**src/rtl/gauss_frame_ctrl.sv**
```systemverilog
// Frame sequencer/configurator around the 7x7 Gaussian filter stage.
// Admits only whole input frames, checks their geometry, latches host config
// at frame boundaries and follows the filter output frame to completion.
// Ports:
//   clk, rst_n                     pixel clock, async active-low reset
//   cfg_enable/cfg_bypass/cfg_wr   host config levels, loaded on cfg_wr pulse
//   err_clr                        clears sticky err_flags
//   pre_vs/pre_de/pre_data         input stream
//   flt_vs/flt_de/flt_data         gated stream into the filter
//   post_vs/post_de/post_data/post_orig  filter output (smoothed + centre pixel)
//   res_vs/res_de/res_data         result stream after bypass mux
//   frame_start/frame_done         single-cycle frame event pulses
//   frame_cnt                      completed frames (wrapping)
//   busy                           frame in RUN or DRAIN
//   err_flags                      [0] h size [1] v size [2] SOF in drain [3] drain timeout
module gauss_frame_ctrl #(
  parameter int unsigned IMG_HDISP     = 1280,
  parameter int unsigned IMG_VDISP     = 720,
  parameter int unsigned DRAIN_TIMEOUT = 8388607
) (
  input  logic        clk,
  input  logic        rst_n,
  input  logic        cfg_enable,
  input  logic        cfg_bypass,
  input  logic        cfg_wr,
  input  logic        err_clr,
  input  logic        pre_vs,
  input  logic        pre_de,
  input  logic [7:0]  pre_data,
  output logic        flt_vs,
  output logic        flt_de,
  output logic [7:0]  flt_data,
  input  logic        post_vs,
  input  logic        post_de,
  input  logic [7:0]  post_data,
  input  logic [7:0]  post_orig,
  output logic        res_vs,
  output logic        res_de,
  output logic [7:0]  res_data,
  output logic        frame_start,
  output logic        frame_done,
  output logic [15:0] frame_cnt,
  output logic        busy,
  output logic [3:0]  err_flags
);

  localparam int unsigned HW = 13;
  localparam int unsigned VW = 11;
  localparam int unsigned DW = 23;

  typedef enum logic [1:0] {IDLE, WAIT_SOF, RUN, DRAIN} state_t;

  state_t          state, state_nxt;
  logic            pend_en, pend_byp, act_byp;
  logic            pre_vs_d, post_vs_d, pre_de_d;
  logic [HW-1:0]   hcnt, hcnt_inc;
  logic [VW-1:0]   vcnt, vcnt_inc, vcnt_upd;
  logic [DW-1:0]   drain_cnt, drain_inc;
  logic            vs_rise, vs_fall, post_fall, de_fall;
  logic            accept, sof, done;
  logic [3:0]      err_set;

  // Edge detectors on registered copies of the sync inputs
  assign vs_rise   = pre_vs & ~pre_vs_d;
  assign vs_fall   = ~pre_vs & pre_vs_d;
  assign post_fall = ~post_vs & post_vs_d;
  assign de_fall   = ~pre_de & pre_de_d;

  // Saturating geometry increments
  assign hcnt_inc  = (hcnt == '1) ? hcnt : hcnt + HW'(1);
  assign vcnt_inc  = (vcnt == '1) ? vcnt : vcnt + VW'(1);
  // Line count including a line that ends on the vs-fall cycle itself
  assign vcnt_upd  = de_fall ? vcnt_inc : vcnt;
  assign drain_inc = drain_cnt + DW'(1);

  // Next-state decode and frame events
  always_comb begin
    state_nxt = state;
    accept    = 1'b0;
    sof       = 1'b0;
    done      = 1'b0;
    err_set   = '0;
    case (state)
      IDLE: begin
        if (pend_en) state_nxt = WAIT_SOF;
      end
      WAIT_SOF: begin
        if (!pend_en) begin
          state_nxt = IDLE;
        end else if (vs_rise) begin
          accept    = 1'b1;
          sof       = 1'b1;
          state_nxt = RUN;
        end
      end
      RUN: begin
        accept = 1'b1;
        if (de_fall && (hcnt != HW'(IMG_HDISP))) err_set[0] = 1'b1;
        if (vs_fall) begin
          if (vcnt_upd != VW'(IMG_VDISP)) err_set[1] = 1'b1;
          state_nxt = DRAIN;
        end
      end
      DRAIN: begin
        // A rise here is consumed: pre_vs_d stays high so it is never seen again
        if (vs_rise) err_set[2] = 1'b1;
        if (post_fall) begin
          done      = 1'b1;
          state_nxt = pend_en ? WAIT_SOF : IDLE;
        end else if (drain_inc == DW'(DRAIN_TIMEOUT)) begin
          err_set[3] = 1'b1;
          state_nxt  = pend_en ? WAIT_SOF : IDLE;
        end
      end
      default: state_nxt = IDLE;
    endcase
  end

  // State, config, counters and all registered outputs
  always_ff @(posedge clk or negedge rst_n) begin
    if (!rst_n) begin
      state       <= IDLE;
      pend_en     <= 1'b0;
      pend_byp    <= 1'b0;
      act_byp     <= 1'b0;
      // High so a frame already running at reset release yields no rise
      pre_vs_d    <= 1'b1;
      post_vs_d   <= 1'b1;
      pre_de_d    <= 1'b0;
      hcnt        <= '0;
      vcnt        <= '0;
      drain_cnt   <= '0;
      flt_vs      <= 1'b0;
      flt_de      <= 1'b0;
      flt_data    <= '0;
      res_vs      <= 1'b0;
      res_de      <= 1'b0;
      res_data    <= '0;
      frame_start <= 1'b0;
      frame_done  <= 1'b0;
      frame_cnt   <= '0;
      busy        <= 1'b0;
      err_flags   <= '0;
    end else begin
      state     <= state_nxt;
      pre_vs_d  <= pre_vs;
      post_vs_d <= post_vs;
      pre_de_d  <= pre_de;

      if (cfg_wr) begin
        pend_en  <= cfg_enable;
        pend_byp <= cfg_bypass;
      end
      // Reads the pending value from before any same-cycle cfg_wr
      if (sof) act_byp <= pend_byp;

      if (sof) begin
        hcnt <= pre_de ? HW'(1) : '0;
        vcnt <= '0;
      end else if (state == RUN) begin
        if (pre_de) begin
          hcnt <= hcnt_inc;
        end else if (de_fall) begin
          hcnt <= '0;
          vcnt <= vcnt_inc;
        end
      end

      drain_cnt <= (state == DRAIN) ? drain_inc : '0;

      flt_vs   <= pre_vs & accept;
      flt_de   <= pre_de & accept;
      flt_data <= accept ? pre_data : '0;

      res_vs   <= post_vs;
      res_de   <= post_de;
      res_data <= post_de ? (act_byp ? post_orig : post_data) : '0;

      frame_start <= sof;
      frame_done  <= done;
      if (done) frame_cnt <= frame_cnt + 16'd1;

      busy      <= (state_nxt == RUN) || (state_nxt == DRAIN);
      // Set beats clear in the same cycle
      err_flags <= (err_clr ? 4'b0000 : err_flags) | err_set;
    end
  end

endmodule
```
**config.mk**
```make
export PLATFORM = asap7
export DESIGN_NAME = gauss_frame_ctrl
export DESIGN_NICKNAME = d
export VERILOG_FILES = /design/src/rtl/gauss_frame_ctrl.sv
export SDC_FILE = /design/constraint.sdc
export NUM_CORES = 1
export LEC_CHECK = 0
export BUFFER_PORTS_ARGS = -buffer_cell BUFx2_ASAP7_75t_R
export CORE_ASPECT_RATIO = 0.8
export CORE_UTILIZATION = 35
export CORNER = BC
export DETAILED_ROUTE_END_ITERATION = 10
export SYNTH_ARGS = -nofsm -noshare
export SYNTH_HDL_FRONTEND = slang
export SYNTH_SLANG_ARGS = --single-unit
```
**constraint.sdc**
```tcl
# times in ps, capacitances in fF
create_clock -name clk -period 410 [get_ports clk]
set_input_delay 20.5 -clock clk [delete_from_list [all_inputs] [get_ports clk]]
set_output_delay 20.5 -clock clk [all_outputs]
set_load 2 [all_outputs]
```
* After elaboration in Yosys (flattened, before gate mapping) *
Index checks and enable logic that the tools add are counted.

cells by class
  eq/ne operators = 12
  bitwise gates (word level) = 11
  muxes and demuxes = 37
  reductions and logical operators = 7
  add/sub/neg operators = 4

operators with widths
  operator                                          count
  two-way mux 13 bit                                5
  two-way mux 11 bit                                5
  two-way mux 8 bit                                 3
  adder 23 x 1 -> 23 bit (second input constant)    1
  equality test 23 bit (second input constant)      1
  two-way mux 23 bit                                1
  adder 16 x 1 -> 16 bit (second input constant)    1
  two-way mux 2 bit                                 8
  adder 13 x 1 -> 13 bit (second input constant)    1
  equality test 13 bit (second input constant)      1
  != test 13 x 11 -> 1 bit (second input constant)  1
  two-way mux 1 bit                                 12
  adder 11 x 1 -> 11 bit (second input constant)    1
  equality test 11 bit (second input constant)      1
  != test 11 x 10 -> 1 bit (second input constant)  1
  equality test 2 bit (second input constant)       4
  one-hot mux 2 bit (4 select lines)                1
  AND 1 bit                                         6
  two-way mux 4 bit                                 1
  inverter 1 bit                                    4
  OR 4 bit                                          1
  != test 3 bit (second input constant)             1
  AND reduction 3 bit                               1
  nonzero test 3 bit                                1
  other kinds (8)                                   8

storage, ports and cells
  output and inout bits = 43
  register bits = 98
  input bits = 34
  word-level logic and storage cells = 92

* Depth between registers and ports, before layout *
Gate-level depths: netlist (run 1).

  depth after elaboration = 8
  gate-level depth with buffers = 9
  mapped depth without buffers = 7

* Least setup slack after synthesis (run 1) *
OpenSTA, ideal clock, no wires.

  kind = register to register
  start = reg hcnt[0]
  end = reg hcnt[10]
  path buffers = 1
  period minus slack after synthesis = 295.9 ps
  data required time = 395.1 ps
  setup slack = 114.1 ps
  stages on the path, launching flop included = 9
  data arrival time = 280.9 ps
  library setup time = 14.9 ps
  cell sequence = DFFASRHQNx1 OR4x1 OR4x1 OR4x1 OR5x1 OA211x2 BUFx3 NOR2x1 AO221x1

on the way
  longest elaborated chain between the ends = 5
  elaborated cells on any way between the ends = 8
  those cells by class = add/sub: 1; eq/ne: 2; mux: 4; reduce/logical: 1

ends and longest elaborated chain
  item                      RTL line  source
  start: declaration        56        logic [HW-1:0] hcnt, hcnt_inc;
  start signal: assignment  158       hcnt <= pre_de ? HW'(1) : '0;
  start signal: assignment  162       hcnt <= hcnt_inc;
  adder 13 x 1 -> 13 bit    70        assign hcnt_inc = (hcnt == '1) ? hcnt : hcnt + HW'(1);
  two-way mux 13 bit        70
  two-way mux 13 bit        161       if (pre_de) begin
  two-way mux 13 bit        160       end else if (state == RUN) begin
  two-way mux 13 bit        157       if (sof) begin

Parallel ways exist; a longest one is shown, timed or not. The select of a mux whose other input is x is not followed.
A chain may end at the register's enable or synchronous reset.

* Worst setup path in the final report (run 1) *
  start = reg drain_cnt[0]
  end = reg state[0]

on the way
  longest elaborated chain between the ends = 5

ends and longest elaborated chain
  item                                RTL line  source
  start: declaration                  58        logic [DW-1:0] drain_cnt, drain_inc;
  start signal: assignment            169       drain_cnt <= (state == DRAIN) ? drain_inc : '0;
  adder 23 x 1 -> 23 bit              74        assign drain_inc = drain_cnt + DW'(1);
  equality test 23 bit                110       end else if (drain_inc == DW'(DRAIN_TIMEOUT)) begin
  two-way mux 2 bit                   110
  two-way mux 2 bit                   107       if (post_fall) begin
  one-hot mux 2 bit (4 select lines)  83        case (state)
  net state_nxt[0]                    53        state_t state, state_nxt;
  end signal: assignment              145       state <= state_nxt;
  end: declaration                    53

The timed path passes the listed nets, and every way through them passes these cells.

==> results.txt, run 1 <==
After synthesis, the mean cell area works out to 0.150 um2. Clock tree synthesis inserted a total of 9 buffers. The area growth from synthesis to layout came out at 24.4%.

Post-CTS timing repair inserted 0 buffers for setup. The post-detailed-route DRC marker count came out at 0. The share of the clock period used by the worst path after layout is 0.768. The number of detailed-route iterations in the first pass came out at 3.

The clock tree buffer depth is 2. The required time at the endpoint of the critical path came out at 457 ps. At the end of the flow the core is filled with cells to 0.447. Clock-pin slew was measured on the worst setup and hold paths at 22 ps. The number of resized instances in the post-cts repair step is 0.

STA classifies the critical path endpoint as a register. The kind of path behind the tightest hold check is input port to asynchronous set/reset pin. The relative max-transition margin came out at 0.321. The die footprint came out at around 260 um2. The initial core utilization came out at 0.360. For the worst setup path, the data arrival time is 362 ps. The analysis attributes to cell leakage a power of about 40 nW. The congestion estimate from routability-driven global placement came to 0.562. The fmax is 3170 MHz. The sequential element share of the synthesized area is 0.519. The via count of the first global-routing pass came out at 4682. The starting DRC count in detailed routing is 126.

Together, buffers and inverters on the worst path number 0. The area of the mapped netlist came out at 70.9 um2. For this design the ratio of total power to cell area is approximately 13000 nW/um2. The diode insertion count for antenna repair is 0. IR analysis of the VDD net gives a maximum drop of roughly 4.1 mV. The maximum level of the CTS H-tree is 3. The most critical setup path has its startpoint at drain_cnt[0]. Detailed routing placed a total of 671 um of wire on M3. The horizontal extent of the die is 17.9 um. The sum of negative setup slack came out at 0 ps. Clock tree synthesis found a total of a little under 100 sinks. The tree is rooted in a BUFx4. At the later pin of the worst-skew pair, clock insertion delay measures 50 ps. Of the cells placed in the final design, the portion with a size suffix greater than 1 is 0.344. The CTS tree is done. The reg-to-reg setup timing slack came out at approximately 95 ps. The flow ran to the end, and the final reports show no timing, DRC or antenna violations. Setup repair after global routing left no endpoint under its margin. The worst setup path is launched from a register.

At the pin with the least slew margin, the transition time is 217 ps. In this run the critical register-to-register path is launched from drain_cnt[0]. Using the TritonRoute via totals, the vias-per-cell ratio works out to about 6.5.

The highest fanout seen on the critical path is 12. The remaining number of nets flagged by the antenna check after routing is 0. In this run the top signal layer used is M5.

Walking the worst path, the cells encountered are OR5x1, OR3x1, OA21x2, OR5x1, OR5x1, OA21x2, OA21x2. The tool flagged a number of max-cap violations equal to 0. Dividing the detail-routed wire length by the instance count gives 1.82 um.

For the final database, setup skew stands at about 3.6 ps. The instance count of the mapped netlist is about 470. The first-pass GRT wire length is ~2300 um. The number of slew-limit violations in the final report is 0. The number of endpoints with negative hold slack in the final report is 0. The core region is 197 um2. Wires add up to 1440 um. Buffers placed on the I/O ports in this run total 76. The count of cell types in the netlist is 30.

The number of fill cells in the layout came out at 990. The worst setup path category is register to register. For this run, the slowest stage of the critical path takes around 67 ps. In the final design database the tool counted 730 nets. Summing over every cut layer, the via total after detailed routing is 5136.

The M4 routed wirelength came out at 145 um. The number of register bits inferred by synthesis is 97. The worst register-to-register path has a depth of 7. The final HPWL from detailed placement came out at between 1000 and 1500 um.

The largest net degree at the start of global routing is 58. The global routing usage summed across all routing layers is 0.0683. The leftover overflow at the end of global routing is 0. The M2 wire length is between 500 and 600 um.

Subtracting the final worst setup slack from the clock period gives roughly 320 ps. The number of top-level design ports came out at between 70 and 80. On the critical path, the stage with the largest delay is an instance of OR5x1.

The number of standard-cell rows in the floorplan is 46. The count of final setup violators came out at 0. The kind of cell with the highest combined delay along the critical path is simple AND/OR/NAND/NOR gates. The total stage count of the critical path is 7. The overall die height is ~15 um. The synthesis warning total came out at 1.
## layer usage
metal,up-vias,track usage
M7,-,0
M6,0,0
M5,0,0.0170
M4,41,0.0226
M3,286,0.129
M2,2872,0.166
M1,1937,-
## cells in the mapped netlist
master,number,area [um2]
DFFASRHQNx1,97,36.8
OA211x2,4,0.467
AOI21x1,6,0.700
AND4x1,9,0.919
INVx1,72,3.15
OAI21x1,16,1.87
BUFx2,10,0.729
OA31x2,1,0.219
XOR2x2,6,0.962
AO32x1,2,0.233
OAI22x1,1,0.146
NOR3x1,6,0.962
NOR2x1,29,2.54
OR5x1,11,1.28
TIEHIx1,1,0.0437
BUFx4f,1,0.117
AND2x2,43,3.76
AOI22x1,2,0.292
BUFx3,1,0.0875
AO221x1,5,0.729
XNOR2x2,14,2.25
AO22x1,2,0.262
OA21x2,14,1.43
NAND2x1,9,0.787
AO21x1,27,2.36
OR3x1,22,1.92
OR4x1,22,2.25
XNOR2x1,1,0.175
OR2x2,16,1.40
AND3x1,24,2.10
## placed cells by master, fill, tap and decap left out, drive strengths merged
| cell type | netlist | final |
|---|---|---|
| BUF | 12 | 137 |
| TIEHI | 1 | 97 |
| OAI22 | 1 | 1 |
| OR4 | 22 | 22 |
| AND4 | 9 | 9 |
| AO32 | 2 | 2 |
| AO221 | 5 | 5 |
| AOI22 | 2 | 2 |
| AOI21 | 6 | 6 |
| AND2 | 43 | 43 |
| XOR2 | 6 | 6 |
| OAI21 | 16 | 16 |
| INV | 72 | 76 |
| XNOR2 | 15 | 15 |
| OA211 | 4 | 4 |
| CKINVDC | 0 | 2 |
| AO21 | 27 | 27 |
| DFFASRHQN | 97 | 97 |
| NOR2 | 29 | 29 |
| NOR3 | 6 | 6 |
| OR3 | 22 | 22 |
| NAND2 | 9 | 9 |
| OA21 | 14 | 14 |
| OR5 | 11 | 11 |
| AO22 | 2 | 2 |
| AND3 | 24 | 24 |
| OR2 | 16 | 16 |
| OA31 | 1 | 1 |
## worst register-to-register path: cells and delay by family, from the launching register on
family	cells	stage delay, ps
AND/OR/NAND/NOR	4	189
flip-flops	1	59
AO/OA/AOI/OAI	3	65
## layout make-up
class	instances	area, um2	area share
Clock buffer	10	0.991	0.0112
Clock inverter	6	1.04	0.0117
Inverter	72	3.15	0.0357
Multi-Input combinational cell	292	30.0	0.340
Sequential cell	97	36.8	0.417
Tap cell	92	2.68	0.0304
Tie cell	97	4.24	0.0481
Timing Repair Buffer	127	9.35	0.106
## logic make-up after synthesis
family | count (synthesis) | share of synthesized area
buffers and inverters | 84 | 0.0576
and+or+nand+nor | 191 | 0.253
xor gates and xnor gates | 21 | 0.0477
other | 1 | 0.000617
DFF | 97 | 0.519
AOI/OAI and AO/OA | 80 | 0.123
## through the flow
step / total power [mW] / area [um2] / hold slack (ps) / setup slack, ps / std cells
after floorplan: 0.805 / 75.1 / -5.29 / 114 / 570
final: 1.10 / 88.2 / 1.32 / 95.0 / 793
after CTS: 1.11 / 87.9 / 0.546 / 95.5 / 788
after detailed placement: 0.899 / 82.6 / 26.8 / 99.8 / 728
after global placement: 0.896 / 82.6 / 26.7 / 105 / 728
after global routing: 1.15 / 88.2 / 0.0941 / 85.1 / 793
## path summary, 6_finish.rpt
kind	to
hold reg to reg	err_flags[0]
setup / recovery	state[0]
min in group clk	flt_data[2]
hold / removal	vcnt[4]
setup reg to reg	state[0]
max in group asynchronous	post_vs_d
## power by group
group | switching [mW] | internal (mW)
Combinational | 0.214 | 0.211
Clock | 0.131 | 0.0680
Sequential | 0.0917 | 0.388
## flip-flops by register name, summed over array words and instances, names as in the netlist, 4 cells and up
name	count
drain_cnt	23
err_flags	4
flt_data	8
frame_cnt	16
hcnt	13
res_data	8
vcnt	11
## repair_timing
item | 4_1_cts | 5_1_grt
hold buffers | 44 | 5
setup endpoints to repair | 0 | 0
endpoints found under the hold margin | 30 | 3
No activity file was read; power rests on OpenSTA's default activity.
==> run 2, diff against run 1 <==
ABC_AREA = 1   (was default)
clock period = 280 ps   (was 410 ps; I/O delays follow)
==> run 2 against run 1 <==
Synthesized cell count up 22%. Clock skew rose by 0.87 ps. Worst setup slack worse by 69 ps. Register-to-register slack lost 69 ps. Highest routed layer unchanged. Largest power group is now combinational logic. Routed wire length grew 7.6%. First-iteration DRC count shrank 26%. Clock-buffer cell count fell by 1. Non-clock buffer count up 43. Worst hold slack better by 0.46 ps.
==> results.txt, run 2 <==
The overall die height came to 15.7 um (+6.9%). The startpoint of the most critical register-to-register path is hcnt[0]. The first-pass GRT wire length came out at 2560 um (+9.8%). The relative max-transition margin came to 0.650 (+0.330). The sequential element share of the synthesized area is 0.445 (-0.0737). The synthesis warning total came out at 1 (unchanged). After synthesis, the cell types taking the most area are DFFASRHQNx1 44%, NOR2x1 6.6%, INVx1 5.6%. The count of final setup violators is 0 (unchanged). The fmax was 3940 MHz (+24%). The number of standard-cell rows in the floorplan came out at 50 (+8.7%). The number of max-cap violations was 0 (unchanged). The initial core utilization is 0.358 (-0.00198). The clock tree buffer depth is 2 (unchanged).

The wire length per cell after detailed routing is 1.64 um (-10%). The number of detailed-route iterations in the first pass is 4 (+1). The net switching fraction of the power is 0.443 (+0.0464). The switching power summed over all nets came out at 0.801 mW (+83%).

The reg-to-reg setup timing slack is 26 ps (-69 ps). The launching element of the worst setup path is hcnt[0]. The via total after detailed routing came out at 5639 (+9.8%). The number of top-level design ports is 77 (unchanged). The kind of path behind the tightest hold check is input port to asynchronous set/reset pin. The cell area after placement is 95.2 um2 (+15%). The endpoint of the most critical register-to-register path is hcnt[7]. The internal power is 1.01 mW (+51%).

The area of the mapped netlist is 82.6 um2 (+17%). The sort of element at the start of the critical path is a register. The leftover overflow at the end of global routing is 0 (unchanged). The count of input and output buffers came out at 76 (unchanged).

The instance count after placement with tap cells included is 848 (+16%). Setup repair after global routing left no endpoint under its margin. The power density over the cells came out at 17400 nW/um2 (+39%). The share of the clock period used by the worst path after layout is 0.906 (+0.138).

The transition at the pin with the smallest max-transition slack came out at 112 ps (-105 ps). The hold buffer count at CTS is 84 (+91%). The sum of negative setup slack was 0 ps (unchanged).

The horizontal extent of the die came out at 19.2 um (+7.1%). The number of slew-limit violations in the final report is 0 (unchanged). The share of the synthesized area in the top cell type is 0.445 (-0.0737).

The buffers inserted during post-CTS setup optimization came to 0 (unchanged). The number of clock sinks is 97 (unchanged). The starting DRC count in detailed routing came out at 93 (-26%). Counting instances in the post-synthesis netlist gives the leading cell types as 105 x INVx1, 97 x DFFASRHQNx1, 62 x NOR2x1.

The data arrival time of the critical path came out at 295 ps (-67 ps). The remaining number of nets flagged by the antenna check after routing came to 0 (unchanged). The share of power burned in registers came out at 0.362 (-0.072). The leakage power summed over all cells came out at 48.6 nW (+21%). The number of nets in the final layout is 877 (+20%). The final HPWL from detailed placement came out at 1130 um (+7.0%). The clock buffer count from CTS came out at 9 (unchanged). The register with the most flip-flops in the final layout is drain_cnt. The total chip power came out at 1.81 mW (+64%).

The post-route non-filler standard cell count is 948 (+20%). The final cell utilization of the core is 0.449 (+0.00204). The clock power share is 0.173 (-0.008). The final weighted congestion in routability-driven placement came to 0.545 (-2.9%).

The number of endpoints with negative hold slack in the final report came out at 0 (unchanged). The maximum clock skew at final layout came out at 4.43 ps (+0.866 ps). The flow ran to the end, and the final reports show no timing, DRC or antenna violations. The area growth from synthesis to layout is 25.7%. Leaving out fill and tap cells, the most frequent cell in the layout is BUFx2. The largest registers in the layout are drain_cnt x23, frame_cnt x16, hcnt x13. The required time at the endpoint of the critical path came out at 321 ps (-136 ps). The number of resized instances in the post-cts repair step was 0 (unchanged). The top cell types in the final layout, fill and taps aside, are 160 x BUFx2, 105 x INVx1, 97 x DFFASRHQNx1, 97 x TIEHIx1, 62 x NOR2x1. The diode insertion count for antenna repair is 0 (unchanged). The most common cell in the synthesized netlist is INVx1. The worst setup path is captured at a register. The instance count of the mapped netlist is 578 (+22%). In this run the worst setup path terminates at hcnt[7]. The combinational share of power is 0.465 (+0.080). The mean cell area of the mapped netlist is 0.143 um2 (-4.4%). For this run, the leading register cell type out of synthesis is DFFASRHQNx1.

The wire length reported by the detailed router is 1550 um (+7.6%). The clock-pin transition on the worst setup and hold timing paths is 25 ps (+3 ps). The largest net degree at the start of global routing is 30 (-48%). The minimum clock period was 254 ps (-61.3 ps). The via count of the first global-routing pass came out at 5343 (+14%). The count of cell types in the netlist came out at 38 (+27%). The vias per cell was 5.95 (-8.2%). The flip-flop count of the largest register, all copies and words added is 23 (unchanged). The maximum level of the CTS H-tree came out at 3 (unchanged). The highest fanout seen on the critical path came out at 11 (-1). The worst supply voltage drop on vdd is 4.90 mV (+20%).

The clock latency at the later pin of the worst-skew pair is 51 ps (about the same). The CTS tree is done. The post-detailed-route DRC marker count came out at 0 (unchanged). The cell type with the highest aggregate area in the netlist is DFFASRHQNx1.

The global routing usage summed across all routing layers came out at 0.0657 (-0.00257). The die footprint came out at 302 um2 (+14%). The critical path is of the register to register type. The fraction of final layout cells sized beyond drive strength 1 is 0.371 (+0.0277). The master cell of the clock root buffer is BUFx4. The path depth of the worst reg2reg path is 11 (+4). The finished layout cell area is 104 um2 (+18%). The number of register bits inferred by synthesis was 97 (unchanged). The placeable core region came out at 231 um2 (+17%).

The proportion of register bits with asynchronous set or reset after synthesis came out at 1.00 (unchanged).
==> run 2: metrics by stage <==
| step | hold slack, ps | worst slack, ps |
|---|---|---|
| finish | 1.79 | 26.3 |
| global route | 0.672 | 16.2 |
| CTS | 0.282 | 26.6 |
| detailed placement | 20.6 | 29.8 |
| global placement | 20.4 | 31.7 |
| floorplan | -11.8 | 44.0 |
==> run 2: worst min-delay path by stage <==
stage	to	cells past startpoint
final	vcnt[3]	3
after global routing	pend_byp	4
after CTS	pend_byp	4
after detailed placement	post_vs_d	1
after global placement	post_vs_d	1
after floorplan	post_vs_d	0
==> run 2: per-layer routing <==
layer  up-vias  part of all wire  GRT usage  routed length [um]
M1        2229                 -          -                   -
M6           0                 0          0                   0
M7           -                 0          0                   0
M5           0             0.041     0.0168                  63
M3         235              0.48      0.128                 739
M4          70             0.069     0.0201                 107
M2        3105              0.41      0.157                 639
==> run 2: final cells by class <==
class	count	area [um2]
clock buffer	9	0.919
inverter	113	5.32
tap	100	2.92
tie	97	4.24
sequential	97	36.8
clock inverter	7	1.60
timing repair buffer	170	12.7
multi-input combinational	355	39.4
fill	1167	127
==> run 2: power by group through the flow <==
stage / clock [mW] / sequential, mW / combinational, mW
2_1_floorplan: 0 / 0.647 / 0.683
3_3_place_gp: 0 / 0.667 / 0.795
3_5_place_dp: 0 / 0.668 / 0.797
4_1_cts: 0.324 / 0.655 / 0.847
5_1_grt: 0.334 / 0.663 / 0.887
6_report: 0.314 / 0.654 / 0.842
==> run 2: worst max-delay path, stage by stage, from the launching register on <==
cell,delay (ps)
DFFASRHQNx1,59
NOR2x2,15
AND3x2,27
NAND2x2,13
NOR3x2,15
NAND3x2,16
NOR2x2,17
NAND3x2,11
OAI21x1,17
BUFx6f,25
NOR2x2,13
NOR2x2,7
==> run 2: cell families (layout without fill, tap and decap cells) <==
kind of cell           Yosys count  in the layout  share of synthesized area
flip-flops                      97             97                      0.445
buffers and inverters          125            299                     0.0780
AND/OR/NAND/NOR                235            235                      0.302
other                            1             97                   0.000529
AO/OA/AOI/OAI                   95             95                      0.126
XOR/XNOR                        25             25                     0.0487
==> run 3, diff against run 2 <==
PLACE_DENSITY_LB_ADDON = 0.12   (was default)
==> run 3 against run 2 <==
Sequential power barely moved. Clock power fell by 2%. Critical path type unchanged. Worst hold slack improved by 4.1 ps. Sequential share of layout area rose by 0.20 points. Total power rose by 0.20%. Worst setup slack got worse by 4.5 ps. Critical endpoint is now err_flags[3]. Core utilization fell by 0.25 points. Combinational power rose by 0.8%. Via count rose by 2.1%.
==> results.txt, run 3 (synthesis gave the netlist of run 2 again) <==
The placeable core region came to 231 um2 (unchanged). The switching power summed over all nets was 0.796 mW (-0.64%). The M2 wire length is 744 um (+16%).

The number of standard-cell rows in the floorplan is 50 (unchanged). The die footprint came out at 302 um2 (unchanged). The M4 routed wirelength is 95 um (-11%).

Setup repair after global routing left no endpoint under its margin. The net switching fraction of the power is 0.439 (-0.00371). The vias per cell is 6.06 (+1.9%). The highest fanout seen on the critical path came out at 7 (-4).

The starting DRC count in detailed routing was 124 (+33%). The via count of the first global-routing pass came out at 5474 (+2.5%). The number of endpoints with negative hold slack in the final report is 0 (unchanged). The overall die height came out at 15.7 um (unchanged). The buffers inserted during post-CTS setup optimization came out at 0 (unchanged). The clock latency at the later pin of the worst-skew pair came out at 51 ps (about the same). The wire length reported by the detailed router came to 1680 um (+8.1%). The sort of element at the start of the critical path is a register. The minimum clock period came out at 258 ps (+4.55 ps).

The maximum level of the CTS H-tree is 3 (unchanged). The via total after detailed routing is 5760 (+2.1%). The share of power burned in registers came out at 0.362 (about the same). The data arrival time of the critical path came out at 295 ps (about the same). The wire length per cell after detailed routing is 1.76 um (+7.8%). The maximum clock skew at final layout came out at 4.00 ps (-0.427 ps). The internal power was 1.02 mW (+0.86%). The post-detailed-route DRC marker count is 0 (unchanged). The final HPWL from detailed placement came out at 1260 um (+11%). In the layout the commonest cells are 162 x BUFx2, 105 x INVx1, 97 x DFFASRHQNx1, 97 x TIEHIx1, 62 x NOR2x1. The clock buffer count from CTS was 9 (unchanged).

The largest net degree at the start of global routing came to 39 (+30%). The tightest min-delay check is of the input port to register type. The diode insertion count for antenna repair came out at 0 (unchanged). The type of destination of the critical path is a register.

The remaining number of nets flagged by the antenna check after routing was 0 (unchanged). drain_cnt holds more flip-flops than any other register. The fraction of final layout cells sized beyond drive strength 1 is 0.373 (+0.00148). The count of final setup violators came out at 0 (unchanged). The final weighted congestion in routability-driven placement is 0.539 (-1.1%).

The most common cell after layout, fill and taps aside is BUFx2. The worst setup path category is register to register. The leftover overflow at the end of global routing is 0 (unchanged). The reg-to-reg setup timing slack came to 22 ps (-5 ps). The combinational share of power came out at 0.468 (+0.003). The first-pass GRT wire length came out at 2700 um (+5.6%).

The area growth from synthesis to layout is 25.0%. The flow ran to the end, and the final reports show no timing, DRC or antenna violations. The number of detailed-route iterations in the first pass is 4 (unchanged). The flip-flop count of the largest register, all copies and words added is 23 (unchanged). The hold buffer count at CTS came out at 84 (unchanged). The number of fill cells in the layout is 1241 (+6.3%). The clock power share came out at 0.170 (-0.003). The horizontal extent of the die was 19.2 um (unchanged). The post-route worst hold slack came out at 5.91 ps (+4.13 ps).

The global routing usage summed across all routing layers came out at 0.0699 (+0.00421). The share of the clock period used by the worst path after layout is 0.922 (+0.0162). The tree is rooted in a BUFx4. The power density over the cells is 17600 nW/um2 (+0.76%). The transition at the pin with the smallest max-transition slack is 119 ps (+6.90 ps). The largest registers in the layout are drain_cnt x23, frame_cnt x16, hcnt x13. The count of input and output buffers came out at 76 (unchanged). The top metal layer carrying routed signals is M5. The clock-pin transition on the worst setup and hold timing paths came to 23 ps (-2 ps). The required time at the endpoint of the critical path came out at 317 ps (-4 ps).

The number of slew-limit violations in the final report is 0 (unchanged). The cell area after placement is 95.1 um2 (-0.12%). The M3 layer wire length in the routed design came out at 773 um (+4.6%). The worst supply voltage drop on vdd is 4.22 mV (-14%). The number of top-level design ports was 77 (unchanged).

The relative max-transition margin came out at 0.629 (-0.0216). The number of max-cap violations came out at 0 (unchanged). The CTS tree is done. The initial core utilization is 0.358 (unchanged). The sum of negative setup slack is 0 ps (unchanged). The fmax came to 3870 MHz (-1.8%). The leakage power summed over all cells was 48.5 nW (-0.16%). The number of clock sinks came to 97 (unchanged). The number of nets in the final layout came out at 879 (+0.23%). The finished layout cell area came to 103 um2 (-0.56%). The number of resized instances in the post-cts repair step is 0 (unchanged). The clock tree buffer depth is 2 (unchanged).
run 3: stage by stage:
step | power, mW | utilization | cells | worst slack (ps)
finish | 1.81 | 0.447 | 950 | 21.8
global placement | 1.47 | 0.412 | 848 | 37.6
CTS | 1.83 | 0.446 | 948 | 24.2
global route | 1.89 | 0.447 | 950 | 13.0
detailed placement | 1.48 | 0.412 | 848 | 33.5
floorplan | 1.33 | - | 674 | 44.0
run 3: final timing paths:
kind,startpoint,endpoint,cells past startpoint
min in group asynchronous,rst_n,post_vs_d,5
setup / recovery,drain_cnt[0],err_flags[3],13
hold / removal,err_clr,err_flags[3],5
max in group asynchronous,rst_n,res_vs,5
hold reg to reg,vcnt[0],vcnt[0],1
setup reg to reg,drain_cnt[0],err_flags[3],13
run 3: worst max-delay path: stages (launching register included):
cell,delay (ps)
DFFASRHQNx1,58
NOR2x2,24
NAND2x2,30
NOR2x2,24
NAND2x2,15
INVx2,8
NOR2x2,9
NAND2x1,8
NOR2x1,12
NAND2x1,11
NOR2x2,10
NAND2x1,8
OAI22x1,9
BUFx2,16
run 3: layout make-up:
class / instances / area [um2] / area share
clock buffer: 10 / 1.09 / 0.0106
clock inverter: 6 / 0.816 / 0.00791
inverter: 113 / 5.32 / 0.0515
multi-input combinational: 355 / 39.4 / 0.381
sequential: 97 / 36.8 / 0.356
tap: 100 / 2.92 / 0.0282
tie: 97 / 4.24 / 0.0411
timing repair buffer: 172 / 12.7 / 0.123
run 3: power by group through the flow:
stage                     Combinational (mW)  Clock [mW]  Sequential (mW)
final                                  0.849       0.308            0.656
after global routing                   0.897       0.330            0.663
after CTS                              0.856       0.316            0.656
after detailed placement               0.806           0            0.669
after global placement                 0.802           0            0.668
after floorplan                        0.683           0            0.647
run 3: metal layers:
| metal | track usage | vias to the layer above |
|---|---|---|
| M1 | - | 2232 |
| M2 | 0.172 | 3253 |
| M3 | 0.133 | 210 |
| M4 | 0.0185 | 65 |
| M5 | 0.0185 | 0 |
| M6 | 0 | 0 |
| M7 | 0 | - |
